File: config.mk
export PLATFORM = asap7
export DESIGN_NAME = dff_pipeline
export DESIGN_NICKNAME = d
export VERILOG_FILES = /design/src/rtl/dff_pipeline.sv
export SDC_FILE = /design/constraint.sdc
export NUM_CORES = 1
export LEC_CHECK = 0
export BUFFER_PORTS_ARGS = -buffer_cell BUFx3_ASAP7_75t_R
export CORE_MARGIN = 0.5
export CORE_UTILIZATION = 50
export CORNER = WC
export DETAILED_ROUTE_END_ITERATION = 12
export PLACE_DENSITY = 0.73
export REMOVE_ABC_BUFFERS = 1
export SKIP_CTS_REPAIR_TIMING = 1
export SLEW_MARGIN = 10
export SYNTH_ARGS = -nofsm -noshare
export SYNTH_HDL_FRONTEND = slang
export SYNTH_SLANG_ARGS = --single-unit
File: constraint.sdc
# times in ps, capacitances in fF
create_clock -name Clock -period 850 [get_ports Clock]
set_clock_uncertainty 20 [all_clocks]
set_input_delay 85 -clock Clock [delete_from_list [all_inputs] [get_ports Clock]]
set_output_delay 85 -clock Clock [all_outputs]
set_load 1 [all_outputs]
File: src/rtl/dff_pipeline.sv
// Elastic WIDTH x DEPTH register pipeline with per-stage valid bits, valid/ready
// handshakes, bubble collapsing, synchronous flush and an occupancy count.
module dff_pipeline #(
  parameter int                WIDTH     = 8,
  parameter int                DEPTH     = 4,
  parameter logic [WIDTH-1:0]  RESET_VAL = {WIDTH{1'b0}}
) (
  input  logic                       Clock,
  input  logic                       Reset,
  input  logic [WIDTH-1:0]           Data,
  input  logic                       InValid,
  output logic                       InReady,
  input  logic                       Flush,
  output logic [WIDTH-1:0]           Q,
  output logic [WIDTH-1:0]           Qb,
  output logic                       OutValid,
  input  logic                       OutReady,
  output logic [$clog2(DEPTH+1)-1:0] Count
);

  localparam int CW = $clog2(DEPTH+1);

  logic [DEPTH-1:0][WIDTH-1:0] data_r;
  logic [DEPTH-1:0]            valid_r;
  logic [CW-1:0]               count_r;
  logic [DEPTH-1:0]            move_s;
  logic                        in_ready_s;
  logic                        accept_s;

  // A word moves when the stage ahead is empty or itself emptying; this is
  // what closes bubbles while the output is stalled.
  assign move_s[DEPTH-1] = valid_r[DEPTH-1] & OutReady;

  for (genvar i = 0; i < DEPTH-1; i++) begin : g_move
    assign move_s[i] = valid_r[i] & (~valid_r[i+1] | move_s[i+1]);
  end

  assign in_ready_s = ~Flush & (~valid_r[0] | move_s[0]);
  assign accept_s   = InValid & in_ready_s;

  // Stage registers, valid bits and occupancy count.
  always_ff @(posedge Clock) begin
    if (Reset) begin
      data_r  <= {DEPTH{RESET_VAL}};
      valid_r <= {DEPTH{1'b0}};
      count_r <= {CW{1'b0}};
    end else if (Flush) begin
      data_r  <= {DEPTH{RESET_VAL}};
      valid_r <= {DEPTH{1'b0}};
      count_r <= {CW{1'b0}};
    end else begin
      if (accept_s) begin
        data_r[0]  <= Data;
        valid_r[0] <= 1'b1;
      end else if (move_s[0]) begin
        valid_r[0] <= 1'b0;
      end
      for (int i = 1; i < DEPTH; i++) begin
        // Empty stages keep their old data; only the valid bit drops.
        if (move_s[i-1]) begin
          data_r[i]  <= data_r[i-1];
          valid_r[i] <= 1'b1;
        end else if (move_s[i]) begin
          valid_r[i] <= 1'b0;
        end
      end
      count_r <= count_r + CW'(accept_s) - CW'(move_s[DEPTH-1]);
    end
  end

  assign InReady  = in_ready_s;
  assign Q        = data_r[DEPTH-1];
  assign Qb       = ~data_r[DEPTH-1];
  assign OutValid = valid_r[DEPTH-1];
  assign Count    = count_r;

endmodule

==> flow_summary.rst, run 1 <==
.. list-table::
   :header-rows: 1

   * - Metric
     - Value
   * - Number of H-tree branching levels
     - 2
   * - Final cell count without fillers
     - 270
   * - Area contributors post-synth
     - DFFHQNx1_ASAP7_75t_R, OA211x2_ASAP7_75t_R, BUFx2_ASAP7_75t_R
   * - Number of synthesized register bits
     - 39
   * - I/O Buffers
     - 33
   * - Clock Sink Count
     - 39
   * - Max-cap violations
     - 0
   * - IO Count
     - 34
   * - VDD IR max
     - 0.598 mV
   * - Sequential share of the synthesized area
     - 42.3%
   * - Ratio of routed vias to standard cells
     - 5.52
   * - Maximum number of pins on one net before global-route repair
     - 36
   * - DR DRC count
     - 0
   * - Die Area
     - 69.5 sq um
   * - Min Clock Period, post-route
     - 533 ps
   * - Number of placed instances, taps included
     - 260
   * - Hold Violations, Final
     - 0
   * - Maximum fanout count along the critical path
     - 10
   * - Main synth FF type
     - DFFHQNx1_ASAP7_75t_R
   * - Number of gates on the worst path with buffers counted
     - 8
   * - Average wire per standard cell
     - approximately 1.2 um
   * - Post-synthesis async set-or-reset flop share
     - 0%
   * - Post-detailed-route count of antenna-violating nets
     - 0
   * - Crit. End Element
     - register
   * - Worst setup slack for register-to-register paths
     - 317 ps
   * - Max stage delay on crit path
     - 109 ps
   * - Worst-Skew Late Latency
     - 77 ps
   * - Run status
     - finished, final reports clean
   * - Crit Path Class
     - reg2reg
   * - Leading cell type in the layout, fill and taps excluded
     - INVx1_ASAP7_75t_R
   * - CTS root buffer
     - BUFx2_ASAP7_75t_R
   * - Commonest cells after routing, fill and taps aside
     - INVx1_ASAP7_75t_R, DFFHQNx1_ASAP7_75t_R, OA211x2_ASAP7_75t_R, BUFx3_ASAP7_75t_R, AO21x1_ASAP7_75t_R
   * - Fraction of final layout cells sized beyond drive strength 1
     - 45.4%
   * - Average cell area after synthesis
     - 0.121 sq um
   * - Cell-by-cell trace of the critical path
     - OR5x2 -> AND3x1 -> AO21x1 -> NAND2x1 -> FAx1 -> XNOR2x2 -> XNOR2x2 -> AND2x2
   * - Proportion of netlist area held by the largest area contributor
     - 42.3%
   * - Fillers
     - 298
   * - Worst-path cell with the longest stage delay
     - OR5x2_ASAP7_75t_R
   * - Synthesized area
     - ~27 sq um
   * - Post-synthesis instance total
     - 222
   * - Unrepaired setup endpoints after global routing
     - false
   * - Slew Viols, Final
     - 0
   * - Clock buffers created by TritonCTS
     - 5
   * - Starting utilization of the core area
     - 50.6%
   * - Launching instance or port of the critical path
     - valid_r[1]
   * - Crit path to
     - Count[2]
   * - Least-Margin Pin Slew
     - approximately 200 ps
   * - Congestion Overflow GR
     - 0
   * - Number of global-route vias before repair
     - 1,330
   * - Setup-violating endpoint count in the final report
     - 0
   * - Width of the chip
     - around 8.3 um
   * - Family of cells with the greatest summed delay on the critical path
     - simple AND/OR/NAND/NOR gates
   * - Yosys warnings
     - 1
   * - Global-route wire length before repair
     - 515 um
   * - Launching element type of the critical path
     - register
   * - Standard cell core area
     - 53.1 sq um
   * - Total number of vias
     - 1,491
   * - Period utilization
     - 62.7%
   * - CTS tree
     - done
   * - Chip Height
     - between 8 and 9 um
   * - Arrival time at the worst endpoint
     - approximately 580 ps
   * - First-iteration detailed-routing DRC count
     - 28
   * - Area Overhead vs Synth
     - 5.75%
   * - Required time of the critical path
     - 894 ps
   * - Highest attainable clock frequency
     - 1.88 GHz
   * - Clk buf depth
     - 2
   * - Global router's overall resource usage
     - 5.95%
   * - Wire length after detailed routing
     - 312 um
   * - Most frequent cell on the critical path
     - XNOR2x2_ASAP7_75t_R
   * - Count of cells along the worst register-to-register path
     - 8
   * - Static Leak
     - between 300 and 400 nW
   * - Final-stage net count
     - between 200 and 250
   * - Number of diodes
     - 0
   * - Setup TNS
     - 0 ps
   * - Distinct cell type count after synthesis
     - 24
   * - Power per standard cell area
     - approximately 2500 mW/mm^2
   * - Post-synth top area cell
     - DFFHQNx1_ASAP7_75t_R
   * - Destination of the worst register-to-register timing path
     - Count[2]
   * - Worst slew margin relative to its limit
     - 37.6%
   * - Detail Placement HPWL
     - about 230 um
   * - Worst min-delay path category
     - in2reg
   * - Final-layout worst hold slack
     - approximately 18 ps
   * - First-pass detailed-route iteration total
     - 4
   * - CTS clk-pin slew, worst paths
     - 52 ps
   * - Weighted congestion at the end of routability-driven global placement
     - 0.482
   * - Start of the worst register-to-register path
     - valid_r[1]
   * - Bufs and invs on worst path
     - 0
   * - Row count
     - 27
[logic make-up after synthesis]
kind of cell	share of synthesized area (%)
xor gates and xnor gates	1.19
adders and majority gates	0.759
AOI/OAI and AO/OA	22.9
DFF	42.3
and+or+nand+nor	11.9
buffers and inverters	21.0
[worst reg2reg max path, stage delays in order, from the launching register on]
cell,delay [ps]
DFFHQNx1_ASAP7_75t_R,104
OR5x2_ASAP7_75t_R,109
AND3x1_ASAP7_75t_R,65
AO21x1_ASAP7_75t_R,51
NAND2x1_ASAP7_75t_R,25
FAx1_ASAP7_75t_R,31
XNOR2x2_ASAP7_75t_R,45
XNOR2x2_ASAP7_75t_R,42
AND2x2_ASAP7_75t_R,27
[power by group]
part	internal, mW	total [mW]	switching, mW	leakage [nW]
clock	0.00891	0.0220	0.0131	9.43
sequential	0.0433	0.0437	0.000268	99.4
combinational	0.00316	0.00604	0.00260	282
total	0.0554	0.0718	0.0160	390
[worst min-delay path by stage]
stage / startpoint / end / slack, ps / cells after the start
5_1_grt: InValid / valid_r[0] / 13 / 3
3_5_place_dp: valid_r[0] / valid_r[1] / 63 / 1
3_3_place_gp: valid_r[0] / valid_r[1] / 62 / 1
6_report: InValid / valid_r[0] / 18 / 3
4_1_cts: InValid / valid_r[0] / 16 / 3
2_1_floorplan: valid_r[0] / valid_r[1] / 60 / 1
[layer usage]
layer	vias up	GRT usage (%)	wire, um
M5	2	2.60	10
M7	-	0	0
M6	0	0	0
M4	17	2.06	21
M1	656	-	-
M3	60	11.0	139
M2	756	13.6	141
[metrics by stage]
| stage | setup WS [ps] | utilization (%) | cell area [sq um] | total power, mW |
|---|---|---|---|---|
| final | 317 | 53.5 | 28.4 | 0.0718 |
| after global routing | 302 | 53.5 | 28.4 | 0.0739 |
| after CTS | 314 | 53.0 | 28.2 | 0.0719 |
| after detailed placement | 293 | 51.8 | 27.5 | 0.0514 |
| after global placement | 298 | 51.8 | 27.5 | 0.0514 |
| after floorplan | 337 | - | 23.1 | 0.0494 |
[final cells by class]
| cell class | count | area, sq um | share of cell area (%) |
|---|---|---|---|
| sequential | 39 | 11.4 | 40.0 |
| multi-input combinational | 93 | 9.87 | 34.7 |
| timing repair buffer | 35 | 3.15 | 11.1 |
| inverter | 41 | 1.81 | 6.36 |
| tap | 54 | 1.57 | 5.54 |
| clock buffer | 8 | 0.671 | 2.36 |
[sequential cells by signal, indices dropped and copies added (netlist names)]
name,flops
data_r,24
Q,8
valid_r,4
Count,3
[synthesized netlist by cell type (2+ instances only)]
master / number
XNOR2x2_ASAP7_75t_R: 2
AO21x1_ASAP7_75t_R: 18
OR2x2_ASAP7_75t_R: 10
INVx1_ASAP7_75t_R: 40
NOR2x1_ASAP7_75t_R: 2
AOI21x1_ASAP7_75t_R: 3
NAND2x1_ASAP7_75t_R: 11
DFFHQNx1_ASAP7_75t_R: 39
AND2x2_ASAP7_75t_R: 4
BUFx3_ASAP7_75t_R: 11
BUFx2_ASAP7_75t_R: 36
OA211x2_ASAP7_75t_R: 33
OR3x1_ASAP7_75t_R: 2
No activity file was read; power rests on OpenSTA's default activity.
==> run 2, diff against run 1 <==
--- a/config.mk
+++ b/config.mk
@@ -5,6 +5,7 @@
 export SDC_FILE = /design/constraint.sdc
 export NUM_CORES = 1
 export LEC_CHECK = 0
+export ABC_AREA = 1
 export BUFFER_PORTS_ARGS = -buffer_cell BUFx3_ASAP7_75t_R
 export CORE_MARGIN = 0.5
 export CORE_UTILIZATION = 50
==> constraint.sdc (replaced) <==
# times in ps, capacitances in fF
create_clock -name Clock -period 495 [get_ports Clock]
set_clock_uncertainty 20 [all_clocks]
set_input_delay 49.5 -clock Clock [delete_from_list [all_inputs] [get_ports Clock]]
set_output_delay 49.5 -clock Clock [all_outputs]
set_load 1 [all_outputs]
==> run 2 against run 1 <==
Worst setup slack worse by 290 ps. Sequential cell count stayed put. Critical endpoint unchanged. Sequential share of layout area decreased by 0.96 points. Sequential power increased by 73%. Critical path type unchanged. Critical path depth rose by 1. Die area decreased by 3.2%. Synthesized cell count shrank 9.5%. Largest cell class unchanged. Count of clock-buffer cells in the layout is 1 lower. Global-route usage grew 0.21 points. Combinational power up 89%. Clock power rose by 79%.
==> flow_summary.rst, run 2 <==
.. list-table::
   :header-rows: 1

   * - Metric
     - Value
   * - Run status
     - finished, final reports clean
   * - Count of cells along the worst register-to-register path
     - 9
   * - Weighted congestion at the end of routability-driven global placement
     - 0.480
   * - Fillers
     - 277
   * - Number of diodes
     - 0
   * - Sw power
     - 0.0285 mW
   * - Number of global-route vias before repair
     - 1,390
   * - Number of synthesized register bits
     - 39
   * - Starting utilization of the core area
     - between 50% and 60%
   * - Sequential share of the synthesized area
     - 43.9%
   * - Hold Violations, Final
     - 0
   * - Average cell area after synthesis
     - 0.129 sq um
   * - Slew Viols, Final
     - 0
   * - Yosys warnings
     - 1
   * - Routed length on M3
     - about 150 um
   * - IO Count
     - 34
   * - Clk pwr share
     - 31.2%
   * - Max reg flops
     - 24
   * - Distinct cell type count after synthesis
     - 24
   * - Unrepaired setup endpoints after global routing
     - false
   * - Switching part of the total power
     - 22.5%
   * - Clock buffers created by TritonCTS
     - 5
   * - I/O Buffers
     - 33
   * - Row count
     - 26
   * - Detail Placement HPWL
     - about 250 um
   * - Number of instances on the worst hold path
     - 3
   * - Wire length after detailed routing
     - between 300 and 400 um
   * - Proportion of netlist area held by the largest area contributor
     - 43.9%
   * - Post-synthesis instance total
     - between 200 and 250
   * - Min Clock Period, post-route
     - 464 ps
   * - CTS clk-pin slew, worst paths
     - slightly above 50 ps
   * - Static Leak
     - about 370 nW
   * - Worst setup slack for register-to-register paths
     - between 30 and 40 ps
   * - Clk buf depth
     - 2
   * - Chip Height
     - 8.20 um
   * - Number of placed instances, taps included
     - about 260
   * - Required time of the critical path
     - 530 ps
   * - Period utilization
     - 93.8%
   * - Post-synth top area cell
     - DFFHQNx1_ASAP7_75t_R
   * - M2 WL
     - about 120 um
   * - Worst hold endpoint
     - data_r[3]
   * - Arrival time at the worst endpoint
     - 500 ps
   * - Power per standard cell area
     - 4330 mW/mm^2
   * - Ratio of routed vias to standard cells
     - 5.45
   * - Highest attainable clock frequency
     - 2.15 GHz
   * - Die Area
     - 67.2 sq um
   * - DR DRC count
     - 0
   * - Post-detailed-route count of antenna-violating nets
     - 0
   * - Largest register by flop count
     - data_r
   * - Average wire per standard cell
     - ~1.1 um
   * - Crit. End Element
     - register
   * - Worst slew margin relative to its limit
     - ~56%
   * - CTS tree
     - done
   * - Layout Cell Area excl Fill
     - 29.1 sq um
   * - Global-route wire length before repair
     - 532 um
   * - Area contributors post-synth
     - DFFHQNx1_ASAP7_75t_R, BUFx2_ASAP7_75t_R, OA211x2_ASAP7_75t_R
   * - Most used standard cell by instance count after synthesis
     - DFFHQNx1_ASAP7_75t_R
   * - Area Overhead vs Synth
     - 12.4%
   * - CTS root buffer
     - BUFx2_ASAP7_75t_R
   * - Congestion Overflow GR
     - 0
   * - Width of the chip
     - roughly 8.2 um
   * - VDD IR max
     - ~0.93 mV
   * - Setup TNS
     - 0 ps
   * - Launching element type of the critical path
     - register
   * - Logic gate share of total power
     - 9.0%
   * - Synthesized area
     - 25.9 sq um
   * - Start of the worst register-to-register path
     - valid_r[3]
   * - Least-Margin Pin Slew
     - about 140 ps
   * - Commonest cells after routing, fill and taps aside
     - DFFHQNx1_ASAP7_75t_R, BUFx3_ASAP7_75t_R, INVx1_ASAP7_75t_R, NAND2x1_ASAP7_75t_R, OA211x2_ASAP7_75t_R
   * - Final-stage net count
     - 232
   * - Internal Pwr Total
     - a little under 0.1 mW
   * - Post-synthesis async set-or-reset flop share
     - 0%
   * - Worst hold path startpoint
     - Data[3]
   * - Leading cell types by count after synthesis
     - DFFHQNx1_ASAP7_75t_R, INVx1_ASAP7_75t_R, BUFx2_ASAP7_75t_R
   * - Fraction of final layout cells sized beyond drive strength 1
     - 35.8%
   * - M4 WL
     - 27 um
   * - Main synth FF type
     - DFFHQNx1_ASAP7_75t_R
   * - Final cell count without fillers
     - 270
   * - Worst-Skew Late Latency
     - 78 ps
   * - Total number of vias
     - 1,472
   * - Setup-violating endpoint count in the final report
     - 0
   * - Seq pwr share
     - 59.8%
   * - Placed cell areas
     - 28.0 sq um
   * - Crit Path Class
     - reg2reg
   * - Max-cap violations
     - 0
   * - Standard cell core area
     - 50.0 sq um
   * - Maximum fanout count along the critical path
     - 4
   * - Leading cell type in the layout, fill and taps excluded
     - DFFHQNx1_ASAP7_75t_R
   * - First-pass detailed-route iteration total
     - 4
   * - Global router's overall resource usage
     - 6.17%
   * - First-iteration detailed-routing DRC count
     - 31
   * - Number of H-tree branching levels
     - 2
   * - Worst min-delay path category
     - in2reg
   * - Maximum number of pins on one net before global-route repair
     - 19
   * - Clock Sink Count
     - 39
   * - Destination of the worst register-to-register timing path
     - Count[2]
run 2: cell count changes after synthesis, sizes merged, moves of 9 or more:
cell	delta
BUF	-17
OA211	-17
INV	-11
OAI21	+11
OR2	-10
AO21	-9
run 2: metal layers:
| layer | GRT usage (%) | vias to the layer above | share of wire (%) |
|---|---|---|---|
| M4 | 2.53 | 18 | 8.8 |
| M2 | 11.9 | 735 | 37 |
| M7 | 0 | - | 0 |
| M1 | - | 657 | - |
| M5 | 3.23 | 0 | 3.2 |
| M3 | 12.5 | 62 | 50 |
| M6 | 0 | 0 | 0 |
run 2: power groups by stage:
| stage | registers, mW | logic [mW] | clock network [mW] |
|---|---|---|---|
| 2_1_floorplan | 0.0786 | 0.00750 | 0 |
| 3_3_place_gp | 0.0787 | 0.0107 | 0 |
| 3_5_place_dp | 0.0787 | 0.0108 | 0 |
| 4_1_cts | 0.0755 | 0.0109 | 0.0401 |
| 5_1_grt | 0.0756 | 0.0120 | 0.0421 |
| 6_report | 0.0755 | 0.0114 | 0.0394 |
run 2: how the worst max path moves through the flow:
| stage | endpoint | startpoint | cells after the start | slack (ps) |
|---|---|---|---|---|
| 2_1_floorplan | Count[2] | valid_r[3] | 8 | -18 |
| 3_3_place_gp | Count[2] | valid_r[3] | 9 | 52 |
| 3_5_place_dp | Count[2] | valid_r[3] | 9 | 38 |
| 4_1_cts | Count[2] | valid_r[3] | 9 | 30 |
| 5_1_grt | Count[2] | valid_r[3] | 9 | 15 |
| 6_report | Count[2] | valid_r[3] | 9 | 31 |
run 2: final cells by class:
| cell class | count | area, sq um | area share, % |
|---|---|---|---|
| Clock buffer | 7 | 0.685 | 2.35 |
| Multi-Input combinational cell | 100 | 10.7 | 36.7 |
| Sequential cell | 39 | 11.4 | 39.0 |
| Inverter | 30 | 1.34 | 4.60 |
| Timing Repair Buffer | 42 | 3.54 | 12.2 |
| Tap cell | 52 | 1.52 | 5.20 |
run 2: worst max-delay path, stage by stage, from the launching register on:
cell	delay, ps
DFFHQNx1_ASAP7_75t_R	108
NOR2x2_ASAP7_75t_R	45
NAND2x2_ASAP7_75t_R	33
NOR2x1_ASAP7_75t_R	30
AOI21x1_ASAP7_75t_R	31
NAND3x1_ASAP7_75t_R	26
AO21x1_ASAP7_75t_R	44
FAx1_ASAP7_75t_R	38
XOR2x2_ASAP7_75t_R	51
NOR2x1_ASAP7_75t_R	15
run 2: kinds of logic (layout without fill, tap and decap cells):
group | Yosys count | after routing | share of synthesized area [%]
buf+inv | 62 | 79 | 14.9
compound gates | 50 | 50 | 21.3
simple gates | 47 | 47 | 17.9
flops | 39 | 39 | 43.9
xor+xnor | 2 | 2 | 1.24
fa+ha+maj | 1 | 1 | 0.787
run 2: per-stage QoR:
step | setup slack [ps] | hold slack [ps] | power [mW] | utilization [%]
floorplan | -17.8 | 59.1 | 0.0861 | -
global placement | 52.3 | 61.0 | 0.0894 | 56.0
detailed placement | 38.2 | 61.7 | 0.0896 | 56.0
CTS | 30.2 | -4.28 | 0.127 | 57.4
global route | 14.6 | 0.0183 | 0.130 | 58.2
finish | 30.6 | 7.42 | 0.126 | 58.2
==> run 3, diff against run 2 <==
--- a/config.mk
+++ b/config.mk
@@ -5,13 +5,12 @@
 export SDC_FILE = /design/constraint.sdc
 export NUM_CORES = 1
 export LEC_CHECK = 0
-export ABC_AREA = 1
 export BUFFER_PORTS_ARGS = -buffer_cell BUFx3_ASAP7_75t_R
 export CORE_MARGIN = 0.5
-export CORE_UTILIZATION = 50
+export CORE_UTILIZATION = 56
 export CORNER = WC
 export DETAILED_ROUTE_END_ITERATION = 12
-export PLACE_DENSITY = 0.73
+export PLACE_DENSITY = 0.8
 export REMOVE_ABC_BUFFERS = 1
 export SKIP_CTS_REPAIR_TIMING = 1
 export SLEW_MARGIN = 10
==> run 3 against run 2 <==
Design area grew 0.10%. Power grew 0.60%. Register-to-register slack lost 11 ps. Largest power group unchanged. Die area shrank 6.5%. Critical path depth shrank 1. Worst setup slack lost 11 ps. Critical endpoint unchanged. Worst hold slack gained 9.0 ps. Highest routed layer unchanged. Sequential power shrank 0.7%. Combinational power shrank 4%. First-iteration DRC count grew 61%. Non-clock buffer count grew 3. Sequential cell count is the same.
==> flow_summary.rst, run 3 (synthesis gave the netlist of run 1 again) <==
.. list-table::
   :header-rows: 1

   * - Metric
     - Value
   * - Internal Pwr Total
     - between 0.09 and 0.1 mW
   * - Period utilization
     - 96.0%
   * - Static Leak
     - approximately 410 nW
   * - Fillers
     - 253
   * - Highest attainable clock frequency
     - 2.10 GHz
   * - DR DRC count
     - 0
   * - I/O Buffers
     - 33
   * - Global router's overall resource usage
     - ~6.9%
   * - Number of global-route vias before repair
     - roughly 1.4k
   * - Min Clock Period, post-route
     - 475 ps
   * - Number of placed instances, taps included
     - 260
   * - Least-Margin Pin Slew
     - 203 ps
   * - Required time of the critical path
     - about 530 ps
   * - Slew Viols, Final
     - 0
   * - Total number of vias
     - around 1.5k
   * - Post-route total power
     - 0.127 mW
   * - Max-cap violations
     - 0
   * - Crit. End Element
     - register
   * - First-pass detailed-route iteration total
     - 3
   * - Clock Sink Count
     - 39
   * - Pre-CTS setup slack
     - 27.3 ps
   * - CTS root buffer
     - BUFx2_ASAP7_75t_R
   * - Sw power
     - 0.0280 mW
   * - Clk pwr share
     - 32.4%
   * - Worst hold path startpoint
     - Flush
   * - VDD IR max
     - 1.15 mV
   * - Width of the chip
     - 7.93 um
   * - Crit Path Class
     - reg2reg
   * - Die Area
     - 62.9 sq um
   * - Seq pwr share
     - 59.0%
   * - Hold Violations, Final
     - 0
   * - Power per standard cell area
     - 4360 mW/mm^2
   * - Number of instances on the worst hold path
     - 4
   * - Launching element type of the critical path
     - register
   * - M2 WL
     - 134 um
   * - Final-stage net count
     - between 200 and 250
   * - Worst min-delay path category
     - in2reg
   * - Leading cell type in the layout, fill and taps excluded
     - INVx1_ASAP7_75t_R
   * - Final cell count without fillers
     - 276
   * - Starting utilization of the core area
     - 58.1%
   * - Worst hold endpoint
     - Count[0]
   * - Clock buffers created by TritonCTS
     - 5
   * - Worst-Skew Late Latency
     - around 79 ps
   * - Logic gate share of total power
     - 8.6%
   * - Arrival time at the worst endpoint
     - between 500 and 600 ps
   * - Start of the worst register-to-register path
     - valid_r[3]
   * - Commonest cells after routing, fill and taps aside
     - INVx1_ASAP7_75t_R, DFFHQNx1_ASAP7_75t_R, OA211x2_ASAP7_75t_R, BUFx3_ASAP7_75t_R, AO21x1_ASAP7_75t_R
   * - First-iteration detailed-routing DRC count
     - 50
   * - Unrepaired setup endpoints after global routing
     - false
   * - Detail Placement HPWL
     - approximately 230 um
   * - Congestion Overflow GR
     - 0
   * - Worst setup slack for register-to-register paths
     - about 20 ps
   * - Weighted congestion at the end of routability-driven global placement
     - 0.510
   * - Launching instance or port of the critical path
     - valid_r[3]
   * - Destination of the worst register-to-register timing path
     - Count[2]
   * - Largest register by flop count
     - data_r
   * - Number of H-tree branching levels
     - 2
   * - Global-route wire length before repair
     - roughly 530 um
   * - Wire length after detailed routing
     - 317 um
   * - Worst slew margin relative to its limit
     - 36.5%
   * - CTS clk-pin slew, worst paths
     - between 50 and 60 ps
   * - Standard cell core area
     - 46.3 sq um
   * - Maximum fanout count along the critical path
     - 4
   * - Post-detailed-route count of antenna-violating nets
     - 0
   * - Max reg flops
     - 24
   * - Ratio of routed vias to standard cells
     - around 5.6
   * - Count of cells along the worst register-to-register path
     - 8
   * - Number of diodes
     - 0
   * - Chip Height
     - 7.93 um
   * - Routed length on M3
     - about 150 um
   * - Switching part of the total power
     - 22.1%
   * - Row count
     - 25
   * - Maximum number of pins on one net before global-route repair
     - 36
   * - Area Overhead vs Synth
     - 8.46%
   * - Fraction of final layout cells sized beyond drive strength 1
     - 47.8%
   * - Setup slack after layout
     - 19.9 ps
   * - Average wire per standard cell
     - ~1.1 um
   * - Setup-violating endpoint count in the final report
     - 0
   * - Run status
     - finished, final reports clean
   * - M4 WL
     - approximately 27 um
   * - Fraction of the core area covered by cells at the end of the flow
     - 63.0%
   * - IO Count
     - 34
   * - Clk buf depth
     - 2
   * - CTS tree
     - done
[run 3: cell types whose count changed in the layout (fill, tap and decap cells not counted), sizes merged, moves of 8 or more]
cell   before  now
AOI21      11    3
OAI21      11    0
OA211      16   33
OR2         0   10
INV        30   42
AO21       10   19
[run 3: worst max-delay path, cell delays in order, from the launching register on]
cell,delay [ps]
DFFHQNx1_ASAP7_75t_R,107
OR5x2_ASAP7_75t_R,85
AND3x1_ASAP7_75t_R,34
AO21x1_ASAP7_75t_R,39
NAND2x1_ASAP7_75t_R,25
FAx1_ASAP7_75t_R,30
XNOR2x2_ASAP7_75t_R,45
XNOR2x2_ASAP7_75t_R,42
AND2x2_ASAP7_75t_R,28
[run 3: how the worst max path moves through the flow]
stage / slack [ps] / endpoint
after floorplan: -18 / Count[2]
after global placement: 35 / Count[2]
after detailed placement: 27 / Count[2]
after CTS: 19 / Count[2]
after global routing: 13 / Count[2]
final: 20 / Count[2]
[run 3: area by class of cell]
| type | instances | area, sq um | area share, % |
|---|---|---|---|
| multi-input cells | 93 | 9.87 | 33.8 |
| well taps | 50 | 1.46 | 5.00 |
| repair buffers | 45 | 3.91 | 13.4 |
| flip-flops and latches | 39 | 11.4 | 39.0 |
| clock inverters | 1 | 0.0729 | 0.250 |
| inverters | 41 | 1.81 | 6.20 |
| clock buffers | 7 | 0.685 | 2.35 |
[run 3: per-stage QoR]
step / hold slack [ps] / instance area [sq um] / TNS (ps)
floorplan: 40.1 / 23.1 / -18.4
global placement: 62.9 / 27.7 / 0
detailed placement: 64.5 / 27.7 / 0
CTS: -17.6 / 28.4 / 0
global route: 11.6 / 29.2 / 0
finish: 16.4 / 29.2 / 0
[run 3: power by group through the flow]
| stage | sequential, mW | combinational, mW | clock [mW] |
|---|---|---|---|
| after floorplan | 0.0782 | 0.00650 | 0 |
| after global placement | 0.0782 | 0.00989 | 0 |
| after detailed placement | 0.0782 | 0.00994 | 0 |
| after CTS | 0.0750 | 0.00998 | 0.0416 |
| after global routing | 0.0751 | 0.0115 | 0.0441 |
| final | 0.0750 | 0.0109 | 0.0412 |
[run 3: routing by layer]
metal | global-route usage [%] | part of all wire, % | vias to the layer above
M1 | - | - | 676
M2 | 15.1 | 42 | 772
M3 | 13.6 | 46 | 75
M4 | 2.51 | 8.5 | 13
M5 | 2.48 | 2.5 | 0
M6 | 0 | 0 | 0
M7 | 0 | 0 | -
